$ cat config.mk
export PLATFORM = ihp-sg13g2
export DESIGN_NAME = pulse_delay_meter
export DESIGN_NICKNAME = d
export VERILOG_FILES = /design/src/rtl/pulse_delay_meter_pkg.sv /design/src/rtl/pulse_delay_meter_rise_edge_det.sv /design/src/rtl/pulse_delay_meter.sv
export SDC_FILE = /design/constraint.sdc
export NUM_CORES = 1
export LEC_CHECK = 0
export BUFFER_PORTS_ARGS = -buffer_cell sg13g2_buf_2
export CORE_ASPECT_RATIO = 0.8
export CORE_UTILIZATION = 57
export DETAILED_ROUTE_END_ITERATION = 8
export GPL_TIMING_DRIVEN = 0
export PLACE_DENSITY = 0.81
export SYNTH_ARGS = -nofsm -noshare
export SYNTH_HDL_FRONTEND = slang
export SYNTH_SLANG_ARGS = --single-unit
$ cat constraint.sdc
create_clock -name alg_clk -period 1.7 [get_ports alg_clk]
set_input_delay 0.17 -clock alg_clk [delete_from_list [all_inputs] [get_ports alg_clk]]
set_output_delay 0.17 -clock alg_clk [all_outputs]
set_load 0.1 [all_outputs]
$ cat src/rtl/pulse_delay_meter_pkg.sv
// Shared types and default sizing for the pulse delay meter.
package pulse_delay_meter_pkg;

  typedef enum logic {
    IDLE  = 1'b0,
    COUNT = 1'b1
  } meter_state_t;

  localparam int DEF_CNT_W   = 16;
  localparam int DEF_MAX_CNT = 65535;
  localparam int DEF_MISS_W  = 8;

endpackage

$ cat src/rtl/pulse_delay_meter_rise_edge_det.sv
// Rising-edge detector: one registered history bit, combinational rise output.
module rise_edge_det (
  input  logic alg_clk,
  input  logic alg_rst_n,
  input  logic din,
  output logic rise
);

  logic din_d;

  // History clears to 0 so an input already high after reset reads as a rise.
  always_ff @(posedge alg_clk) begin
    if (!alg_rst_n) din_d <= 1'b0;
    else            din_d <= din;
  end

  assign rise = din & ~din_d;

endmodule

$ cat src/rtl/pulse_delay_meter.sv
// Measures alg_clk cycles between a start rise and the matching stop rise.
module pulse_delay_meter
  import pulse_delay_meter_pkg::*;
#(
  parameter int CNT_W   = DEF_CNT_W,
  parameter int MAX_CNT = DEF_MAX_CNT,
  parameter int MISS_W  = DEF_MISS_W
) (
  input  logic              alg_clk,
  input  logic              alg_rst_n,
  input  logic              meas_en,
  input  logic              start_pulse,
  input  logic              stop_pulse,
  output logic [CNT_W-1:0]  delay_cnt,
  output logic              delay_valid,
  output logic              timeout,
  output logic              busy,
  output logic [MISS_W-1:0] missed_starts
);

  localparam logic [CNT_W-1:0] LIMIT = CNT_W'(MAX_CNT);

  logic [1:0] pulse_in, pulse_rise;
  logic       start_rise, stop_rise;

  assign pulse_in = {stop_pulse, start_pulse};

  for (genvar i = 0; i < 2; i++) begin : g_det
    rise_edge_det u_det (
      .alg_clk   (alg_clk),
      .alg_rst_n (alg_rst_n),
      .din       (pulse_in[i]),
      .rise      (pulse_rise[i])
    );
  end

  assign start_rise = pulse_rise[0];
  assign stop_rise  = pulse_rise[1];

  meter_state_t     state, state_nxt;
  logic [CNT_W-1:0] elapsed;
  logic             ld_start, cnt_inc, take_stop, take_zero, fire_to, miss_inc;

  always_comb begin
    state_nxt = state;
    ld_start  = 1'b0;
    cnt_inc   = 1'b0;
    take_stop = 1'b0;
    take_zero = 1'b0;
    fire_to   = 1'b0;
    miss_inc  = 1'b0;
    case (state)
      IDLE: begin
        if (meas_en && start_rise) begin
          if (stop_rise) take_zero = 1'b1;
          else begin
            state_nxt = COUNT;
            ld_start  = 1'b1;
          end
        end
      end
      COUNT: begin
        miss_inc = start_rise;
        // Disable wins over a coincident stop: the measurement is simply dropped.
        if (!meas_en) state_nxt = IDLE;
        else if (stop_rise) begin
          state_nxt = IDLE;
          take_stop = 1'b1;
        end else if (elapsed == LIMIT) begin
          state_nxt = IDLE;
          fire_to   = 1'b1;
        end else cnt_inc = 1'b1;
      end
      default: state_nxt = IDLE;
    endcase
  end

  // elapsed holds the edge distance from the start edge to the edge being evaluated.
  always_ff @(posedge alg_clk) begin
    if (!alg_rst_n) begin
      state         <= IDLE;
      elapsed       <= '0;
      delay_cnt     <= '0;
      delay_valid   <= 1'b0;
      timeout       <= 1'b0;
      missed_starts <= '0;
    end else begin
      state       <= state_nxt;
      delay_valid <= take_stop | take_zero;
      timeout     <= fire_to;
      if (ld_start)     elapsed <= CNT_W'(1);
      else if (cnt_inc) elapsed <= elapsed + CNT_W'(1);
      if (take_stop)      delay_cnt <= elapsed;
      else if (take_zero) delay_cnt <= '0;
      if (miss_inc && !(&missed_starts)) missed_starts <= missed_starts + MISS_W'(1);
    end
  end

  assign busy = (state == COUNT);

endmodule

# Word-level counts from Yosys, hierarchy flattened
# Cells that the tools add are included.
word_totals:
  inputBits: 5
  reg_bits: 45
  wordCells: 47
  out_inout_bits: 27
classes:
  addsub: 2
  eq_ne: 1
  reduce_logical: 8
  bitwise: 8
  muxes: 19
op_table:
  columns: ["op", "count"]
  rows:
  - ["$mux 16", 2]
  - ["$add 16x1->16 const B", 1]
  - ["$eq 16x16->1 const B", 1]
  - ["$mux 1", 16]
  - ["$add 8x1->8 const B", 1]
  - ["$reduce_and 8->1", 1]
  - ["$not 1->1", 5]
  - ["$reduce_bool 2->1", 2]
  - ["$reduce_or 4->1", 1]
  - ["$and 1x1->1", 2]
  - ["$logic_and 1x1->1", 2]
  - ["$pmux 1 s2", 1]
  - ["$reduce_or 2->1", 1]
  - ["$logic_not 1->1", 1]
  - ["$or 1x1->1", 1]

# Depth between registers and ports, before layout
# Gate-level depths: netlist (run 1).
logic_depth:
  depth_word: 7
  depth_mapped: 6
  ltp_nobuf: 4

# By module
# From an unflattened synthesis (run 1), not the netlist that was laid out.
hier_totals:
  hier_cells: 230
  area_unflattened_um2: 3987.4
by_module_without_submodules:
  columns: ["mod", "cells_per_inst", "n_inst", "seq_area_each_um2", "area_per_inst_um2"]
  rows:
  - ["pulse_delay_meter", 222, 1, 2106.5, 3831.4]
  - ["rise_edge_det", 4, 2, 49.0, 78.0]

# Least setup slack after synthesis (run 1)
# OpenSTA, ideal clock, no wires.
synth_path:
  kind: "reg-to-reg"
  start: "reg state (netlist: busy)"
  end: "reg elapsed[8]"
  t_required_ps: 1578
  path_buffers: 1
  slack_ps: 201
  stages_incl_launch_ff: 6
  arrival_ps: 1377
  path_cell_list: "dfrbpq_1 -> and2_1 -> buf_2 -> nand4_1 -> nor4_1 -> mux2_1"
synth_via:
  elab_chain_len: 2
  elab_cells_between_ends: 3
synth_lines:
  columns: ["item", "line", "text"]
  rows:
  - ["start, declared", "pulse_delay_meter.sv:40", "meter_state_t state, state_nxt;"]
  - ["start signal, assigned", "pulse_delay_meter.sv:88", "state <= state_nxt;"]
  - ["$mux 1", "pulse_delay_meter.sv:52", "case (state)"]
  - ["$reduce_or 2->1 (no line)", null, null]
  - ["end signal, assigned", "pulse_delay_meter.sv:92", "else if (cnt_inc) elapsed <= elapsed + CNT_W'(1);"]
  - ["end, declared", "pulse_delay_meter.sv:41", "logic [CNT_W-1:0] elapsed;"]
# Parallel ways exist; a longest one is shown, timed or not.
# A chain may end at the register's enable or synchronous reset.

# Final worst setup path (run 1)
layout_path:
  start: "reg elapsed[0]"
  end: "reg elapsed[8]"
layout_via:
  elab_chain_len: 5
  elab_cells_between_ends: 6
layout_lines:
  columns: ["item", "line", "text"]
  rows:
  - ["$eq 16x16->1", "pulse_delay_meter.sv:69", "end else if (elapsed == LIMIT) begin"]
  - ["$mux 1", "pulse_delay_meter.sv:69", null]
  - ["$mux 1", "pulse_delay_meter.sv:66", "else if (stop_rise) begin"]
  - ["$mux 1", "pulse_delay_meter.sv:65", "if (!meas_en) state_nxt = IDLE;"]
  - ["$mux 1", "pulse_delay_meter.sv:52", null]
# Parallel ways exist; a longest one is shown, timed or not.

==> results of run 1 <==
-- stage by stage --
| step | hold WS [ns] | cell area, um^2 | cells |
|---|---|---|---|
| after floorplan | 0.257 | 4300 | 271 |
| after global placement | 0.292 | 4580 | 302 |
| after detailed placement | 0.297 | 4640 | 309 |
| after CTS | 0.0952 | 4780 | 321 |
| after global routing | 0.0848 | 4780 | 321 |
| final | 0.109 | 4780 | 321 |
-- critical path: cells and delay by family, from the launching register on --
kind	cells	cell delay, ns
mux	1	0.20
flops	1	0.25
simple gates	3	0.82
-- report_power, final --
group	internal, W	switching [W]
logic	0.0000179	0.0000531
clock network	0.000200	0.000228
registers	0.00143	0.00000374
-- routing by layer --
layer | vias to the layer above | share of wire (%)
Metal1 | 991 | -
Metal2 | 824 | 55
Metal3 | 20 | 43
Metal4 | 0 | 1.5
Metal5 | - | 0
-- sequential cells by signal (all words and copies together), names as in the netlist --
register	cells
delay_cnt	16
missed_starts	8
delay_valid	1
timeout	1
elapsed	16
busy	1
g_det.u_det.din_d	2
-- worst max path at each step --
stage               start    endpoint  slack (ns)  cells after the start
3_3_place_gp   elapsed[0]  elapsed[8]        0.35                      4
6_report       elapsed[0]  elapsed[8]        0.32                      4
2_1_floorplan        busy  elapsed[8]        0.20                      5
5_1_grt        elapsed[0]  elapsed[8]        0.22                      4
4_1_cts        elapsed[0]  elapsed[8]        0.34                      4
3_5_place_dp   elapsed[0]  elapsed[8]        0.35                      4
-- cell families after synthesis --
group | count (synthesis)
AO/OA/AOI/OAI | 37
XOR/XNOR | 3
buffers and inverters | 27
flip-flops | 45
multiplexers | 7
other | 1
AND/OR/NAND/NOR | 107
-- final cells by class --
class                   instances  area [um^2]  share of cell area [%]
flip-flops and latches         45         2200                    46.1
multi-input cells             154         1590                    33.3
repair buffers                 38          332                    6.94
tie cells                      45          327                    6.83
clock buffers                   9          131                    2.73
inverters                      17         92.5                    1.93
plain buffers                  10         88.9                    1.86
clock inverters                 3         16.3                   0.341
-- cell usage after synthesis, types with 2 or more instances --
cell type,count,share of area [%]
nor4_1,3,0.82
nand3_1,7,1.6
a21o_1,2,0.64
and2_1,4,0.91
nand4_1,6,1.6
dfrbpq_1,45,55
nor3_1,26,5.9
nand2b_1,3,0.68
mux2_1,7,3.2
and4_1,5,1.8
buf_1,7,1.3
nor2_1,28,5.1
o21ai_1,5,1.1
buf_4,2,0.73
a22oi_1,16,4.4
or3_1,4,1.3
nor2b_1,3,0.68
a221oi_1,3,1.1
a21oi_1,10,2.3
xnor2_1,3,1.1
nor4_2,2,1.1
nand3b_1,3,0.96
nand2_1,7,1.3
and3_1,2,0.64
inv_1,17,2.3
==> run metrics, run 1 <==
hold path cells=2; Die ar.=14100 um^2; clock sinks=45; WL/cell=22.7 um; Worst Hold Launch=start_pulse; Clock Skew=0.0109 ns; most frequent cells in the layout=45 x dfrbpq_1, 45 x tiehi, 32 x buf_2; mapped cell area=3980 um^2; synthesized area per cell=17.6 um^2; Metal3 Use GR=11.9%; Metal2 WL=4030 um; Crit Path Category=flip-flop to flip-flop; Worst Path Max Fanout=6; Final Critical Period=1.38 ns; Reg2Reg Capture Point=elapsed[8]; Fillers=338; n_taps=0; Rows=19; clock buffer depth=2; die width=128 um; Pins Over Slew Limit=0; #FFs+latches synth=45; WL final=7280 um; max-fanout violation count=0; simple-gate share of the synthesized area=25.8%; Post-CTS Setup Inserts=0; Hold EP=g_det[0].u_det.din_d; Metal4 routed WL=109 um; first-pass GRT wire length=12000 um; power density over the cells=405 nW/um^2; vias in the first global route=1930; H-tree Lvls=3; hold_buf cts=0; R2R depth=4; Worst Hold Class=input pin to flip-flop; CP endpoint kind=flip-flop; Final ANT Viol Nets=0; area added between synthesis and finish=20.0%; Final Hold Viols=0; main combinational cell family by area after synthesis=simple AND/OR/NAND/NOR gates; synthesis warning total=1; compound-cell area share of the yosys netlist=9.87%; most used routing layer=Metal2; Via density=5.72; Max-Cap Viols=0; Worst-path clk slew=0.05 ns; post-synthesis mux area share=3.19%; routed wl Metal3=3140 um; final setup fails=0; worst skew pair latency=0.23 ns; final cycle utilization of the critical path=81.1%; Slew @ Worst Pin=0.379 ns; layout cell share with drive strength beyond 1=15.0%; worst-path cell chain=and4_2, nand4_1, nor4_1, mux2_1; GP Congestion=0.454; gr usage total=7.58%; DR vias=1835; Lkg Pwr=135 nW; Startpoint Class=flip-flop; I/O Buffers=31; Top FF cell, synth=dfrbpq_1; DP Wirelength=5660 um; Syn Inst Count=227; post-cts sizing count=0; diodes inserted=0; r2r startpoint=elapsed[0]; final worst slack=0.322 ns; Worst path slowest cell=nand4_1; Final #Nets=325; Metal2 GRT Util=19.1%; CP peak stage delay=0.32 ns; pre-CTS WS=0.352 ns; Top Ports=32; Core Area=6690 um^2; total power=0.00194 W; Worst Path Required=1.82 ns; sequential area share after synthesis=55.3%; gr ovfl total=0; VDD IR max=0.00214 V; Rel. slew slack=84.9%; Distinct cells, synth=32; outcome=finished, final reports clean; clock root buffer=buf_4; Setup TNS Final=0 ns; critical path arrival=1.50 ns; initial antenna violation count=0; Metal4 usage=0%; initial core utilization=59.6%; fmax=726 MHz; first-pass iteration count of the detailed router=4; xor and xnor fraction of the mapped netlist area=1.09%; final core utilization=71.5%; RSZ-0062 raised after global routing=no; setup slack, reg-to-reg=0.32 ns; CTS buffer count=9; DRC violations left=0; DIE HEIGHT=110 um; largest net degree at the start of global routing=9; initial DRC count=156; CTS tree=built
No activity file was read; power rests on OpenSTA's default activity.
==> run 2, diff against run 1 <==
CORE_UTILIZATION = 51   (was 57)
PLACE_DENSITY = 0.77   (was 0.81)
clock period = 1.2 ns   (was 1.7 ns; I/O delays follow)
==> run metrics, run 2 (synthesis results as in run 1) <==
outcome=finished, final reports clean; VDD IR max=0.00602 V (+180%); I/O Buffers=31 (unchanged); WL final=7350 um (+0.95%); CP most frequent cell=and4_2; Worst Path Max Fanout=6 (unchanged); register area=2220 um^2 (+0.66%); CTS buffer count=9 (unchanged); largest net degree at the start of global routing=9 (unchanged); Worst-path clk slew=0.05 ns (about the same); Worst Path Required=1.32 ns (-0.50 ns); Top Ports=32 (unchanged); DIE HEIGHT=114 um (+3.9%); most common cell after layout, fill and taps aside=tiehi; worst skew pair latency=0.23 ns (about the same); critical path arrival=1.26 ns (-0.24 ns); WL/cell=22.5 um (-0.90%); initial core utilization=53.6% (-6.0 points); Worst path slowest cell=and4_2; Worst Hold Class=input pin to flip-flop; Crit Path Category=flip-flop to flip-flop; area added between synthesis and finish=23.1%; diodes inserted=0 (unchanged); n_taps=0 (unchanged); max-fanout violation count=0 (unchanged); Fillers=376 (+11%); Die ar.=15300 um^2 (+8.2%); Final Hold Viols=0 (unchanged); Post-DP Area=4660 um^2 (+0.43%); die width=134 um (+4.2%); DRC violations left=0 (unchanged); gr ovfl total=0 (unchanged); Rel. slew slack=90.7% (+5.9 points); Final #Nets=331 (+1.8%); clock sinks=45 (unchanged); initial DRC count=156 (unchanged); Pins Over Slew Limit=0 (unchanged); first-pass iteration count of the detailed router=4 (unchanged); gr usage total=7.02% (-0.56 points); Multi-input gate area=1620 um^2 (+2.1%); worst-path cell chain=and4_2, and4_2, and4_1, mux2_1; Via density=5.73 (+0.30%); layout cell share with drive strength beyond 1=21.7% (+6.8 points); vias in the first global route=1852 (-4.0%); Final Critical Period=1.14 ns (-0.237 ns); DR vias=1875 (+2.2%); RSZ-0062 raised after global routing=yes; DP Wirelength=5580 um (-1.4%); clock root buffer=buf_4; CTS tree=built; total power=0.00275 W (+42%); power density over the cells=560 nW/um^2 (+38%); clock buffer depth=2 (unchanged); GP Congestion=0.455 (about the same); final setup fails=0 (unchanged); Final ANT Viol Nets=0 (unchanged); Rows=20 (+1); largest registers=delay_cnt x16, elapsed x16, missed_starts x8; fmax=877 MHz (+21%); final instance area=4900 um^2 (+2.5%); Lkg Pwr=178 nW (+32%); CP endpoint kind=flip-flop; H-tree Lvls=3 (unchanged); Max-Cap Viols=0 (unchanged); final cycle utilization of the critical path=95.1% (+14 points); Core Area=7440 um^2 (+11%); most frequent cells in the layout=45 x tiehi, 37 x buf_2, 37 x dfrbpq_1; Startpoint Class=flip-flop; initial antenna violation count=0 (unchanged); Slew @ Worst Pin=0.232 ns (-0.147 ns); first-pass GRT wire length=11700 um (-2.8%); CP peak stage delay=0.24 ns (-0.08 ns); Clock Skew=0.00643 ns (-0.00447 ns)
run 2: cell count changes in the layout (fill, tap and decap cells not counted), moves of 3 or more:
cell / change
dfrbpq_1: -8
buf_2: +5
buf_4: +3
dfrbpq_2: +8
run 2: worst paths after layout:
check | start | end | slack (ns) | cells after the start
max | elapsed[0] | elapsed[12] | 0.06 | 4
min | start_pulse | g_det[0].u_det.din_d | 0.05 | 2
max reg2reg | elapsed[0] | elapsed[12] | 0.06 | 4
min reg2reg | delay_cnt[8] | delay_cnt[8] | 0.31 | 2
run 2: report_power, final:
part           switching [W]  internal (W)
Clock               0.000326      0.000283
Combinational      0.0000749     0.0000265
Sequential        0.00000507       0.00203
Total               0.000406       0.00234
run 2: repair_timing:
item	in CTS	in global routing
endpoints found under the setup margin	22	26
setup buffers	4	3
gates resized for setup	3	10
pin swaps	3	5
hold buffers	0	0
run 2: per-layer routing:
layer | global-route usage, % | vias up | wire (um)
Metal1 | - | 1005 | -
Metal2 | 17.3 | 830 | 3860
Metal3 | 11.5 | 40 | 3290
Metal4 | 0 | 0 | 195
Metal5 | 0 | - | 0
run 2: per-stage QoR:
| stage | hold slack [ns] | utilization [%] | worst slack (ns) | instances | TNS, ns |
|---|---|---|---|---|---|
| 2_1_floorplan | 0.207 | - | -0.0789 | 271 | -0.223 |
| 3_3_place_gp | 0.285 | 61.9 | -0.137 | 302 | -0.763 |
| 3_5_place_dp | 0.290 | 62.6 | -0.126 | 309 | -1.68 |
| 4_1_cts | 0.0384 | 65.1 | -0.0241 | 324 | -0.0431 |
| 5_1_grt | 0.0259 | 65.9 | -0.00690 | 327 | -0.00690 |
| 6_report | 0.0534 | 65.9 | 0.0593 | 327 | 0 |
run 2: layout make-up:
cell class              count  share of cell area, %
inverters                  17                   1.89
clock buffers               9                   2.66
repair buffers             45                   8.44
plain buffers               9                   1.66
tie cells                  45                   6.66
clock inverters             3                  0.333
multi-input cells         154                   33.1
flip-flops and latches     45                   45.2
run 2: worst max-delay path, delay by kind of cell, from the launching register on:
kind,cells,cell delay [ns]
simple gates,3,0.63
flops,1,0.22
mux,1,0.18
==> run 3, diff against run 2 <==
--- a/constraint.sdc
+++ b/constraint.sdc
@@ -3,2 +3,2 @@
 set_output_delay 0.12 -clock alg_clk [all_outputs]
-set_load 0.1 [all_outputs]
+set_load 0.05 [all_outputs]
==> run metrics, run 3 (synthesis results as in run 1) <==
Top Ports=32 (unchanged); VDD IR max=0.00357 V (-41%); Core Area=7440 um^2 (unchanged); Slew @ Worst Pin=0.220 ns (-0.0120 ns); die width=134 um (unchanged); CTS tree=built; worst skew pair latency=0.23 ns (about the same); first-pass GRT wire length=11900 um (+1.6%); Metal4 routed WL=170 um (-13%); Startpoint Class=flip-flop; clock sinks=45 (unchanged); DIE HEIGHT=114 um (unchanged); critical path arrival=1.27 ns (about the same); hold path cells=2 (unchanged); CP top delay family=simple AND/OR/NAND/NOR gates; first-pass iteration count of the detailed router=4 (unchanged); clock buffer depth=2 (unchanged); layout cell share with drive strength beyond 1=20.9% (-0.83 points); Final Hold Viols=0 (unchanged); vias in the first global route=1910 (+3.1%); Fillers=366 (-2.7%); I/O Buffers=31 (unchanged); initial core utilization=53.6% (unchanged); most frequent cells in the layout=45 x tiehi, 38 x buf_2, 37 x dfrbpq_1; Hold EP=g_det[1].u_det.din_d; DR vias=1912 (+2.0%); gr ovfl total=0 (unchanged); final core utilization=67.1% (+1.2 points); routed wl Metal3=3240 um (-1.6%); Final ANT Viol Nets=0 (unchanged); r2r startpoint=elapsed[2]; Die ar.=15300 um^2 (unchanged); initial antenna violation count=0 (unchanged); Lkg Pwr=174 nW (-1.9%); Worst-path clk slew=0.04 ns (about the same); outcome=finished, final reports clean; total power=0.00275 W (+0.18%); Rows=20 (unchanged); Metal2 WL=4170 um (+7.8%); CP bufs+invs=0 (unchanged); Pins Over Slew Limit=0 (unchanged); final cycle utilization of the critical path=96.4% (+1.4 points); H-tree Lvls=3 (unchanged); Clock Skew=0.00685 ns (+0.000426 ns); Final Critical Period=1.16 ns (+0.0166 ns); initial DRC count=131 (-16%); final worst slack=0.0428 ns (-0.0166 ns); area added between synthesis and finish=25.3%; WL final=7580 um (+3.0%); gr usage total=7.03% (+0.014 points); R2R depth=4 (unchanged); GP Congestion=0.455 (unchanged); WL/cell=22.3 um (-0.91%); setup slack, reg-to-reg=0.04 ns (-0.02 ns); Final #Nets=344 (+3.9%); clock root buffer=buf_4; DRC violations left=0 (unchanged); Max-Cap Viols=0 (unchanged); largest registers=delay_cnt x16, elapsed x16, missed_starts x8; CTS buffer count=9 (unchanged); Rel. slew slack=91.2% (+0.48 points); DP Wirelength=5570 um (-0.17%); n_taps=0 (unchanged); Worst path slowest cell=and4_2; worst-path cell chain=and4_2, and4_2, and4_1, mux2_1; largest net degree at the start of global routing=9 (unchanged); fmax=864 MHz (-1.4%); power density over the cells=551 nW/um^2 (-1.6%); max-fanout violation count=0 (unchanged); Worst Hold Class=input pin to flip-flop; most common cell after layout, fill and taps aside=tiehi; CP endpoint kind=flip-flop; Worst Path Max Fanout=6 (unchanged); pre-CTS WS=-0.182 ns (-0.0554 ns); Hold Slack=0.0577 ns (+0.00429 ns); Worst Hold Launch=stop_pulse; Reg2Reg Capture Point=elapsed[12]; CP peak stage delay=0.23 ns (about the same); Crit Path Category=flip-flop to flip-flop; CP most frequent cell=and4_2; diodes inserted=0 (unchanged); final setup fails=0 (unchanged); Via density=5.62 (-1.9%); Worst Path Required=1.31 ns (about the same)
run 3: changes by cell type in the layout (fill, tap and decap cells not counted), sizes merged:
| cell | previous run | this run |
|---|---|---|
| buf | 63 | 76 |
run 3: worst max-delay path by stage:
stage               slack (ns)  cells after the start        from          end
global placement         -0.14                      4  elapsed[0]   elapsed[8]
detailed placement       -0.18                      4  elapsed[0]   elapsed[8]
CTS                      -0.03                      4  elapsed[8]  elapsed[12]
finish                    0.04                      4  elapsed[2]  elapsed[12]
floorplan                 0.01                      5        busy   elapsed[8]
global route            -0.002                      4  elapsed[2]  elapsed[12]
run 3: worst reg2reg max path, stage by stage (launching register included):
cell	delay [ns]
dfrbpq_2	0.22
and4_2	0.23
and4_2	0.22
and4_1	0.19
mux2_1	0.18
run 3: power breakdown:
group	switching (W)	internal, W
Combinational	0.0000707	0.0000299
Sequential	0.00000475	0.00203
Clock	0.000332	0.000283
run 3: area by class of cell:
| cell class | count | area (um^2) | area share, % |
|---|---|---|---|
| flip-flops and latches | 45 | 2220 | 44.4 |
| multi-input cells | 154 | 1620 | 32.5 |
| repair buffers | 58 | 501 | 10.0 |
| tie cells | 45 | 327 | 6.54 |
| clock buffers | 9 | 131 | 2.62 |
| inverters | 17 | 92.5 | 1.85 |
| plain buffers | 9 | 83.5 | 1.67 |
| clock inverters | 3 | 16.3 | 0.327 |
run 3: routing by layer:
metal   track usage, %  vias to the layer above  part of all wire (%)
Metal1               -                     1032                     -
Metal2            17.8                      847                    55
Metal3            11.2                       33                    43
Metal4               0                        0                   2.2
Metal5               0                        -                     0
run 3: per-stage QoR:
step / setup TNS [ns] / std cells / instance area (um^2)
after floorplan: 0 / 271 / 4320
after global placement: -0.772 / 302 / 4600
after detailed placement: -1.52 / 309 / 4650
after CTS: -0.0318 / 325 / 4850
after global routing: -0.00153 / 340 / 4990
final: 0 / 340 / 4990
run 3: timing repair:
action,CTS,global route
setup buffers,5,15
pin swaps,3,6
gates resized for setup,5,12
setup endpoints to repair,22,24
hold buffers,0,0
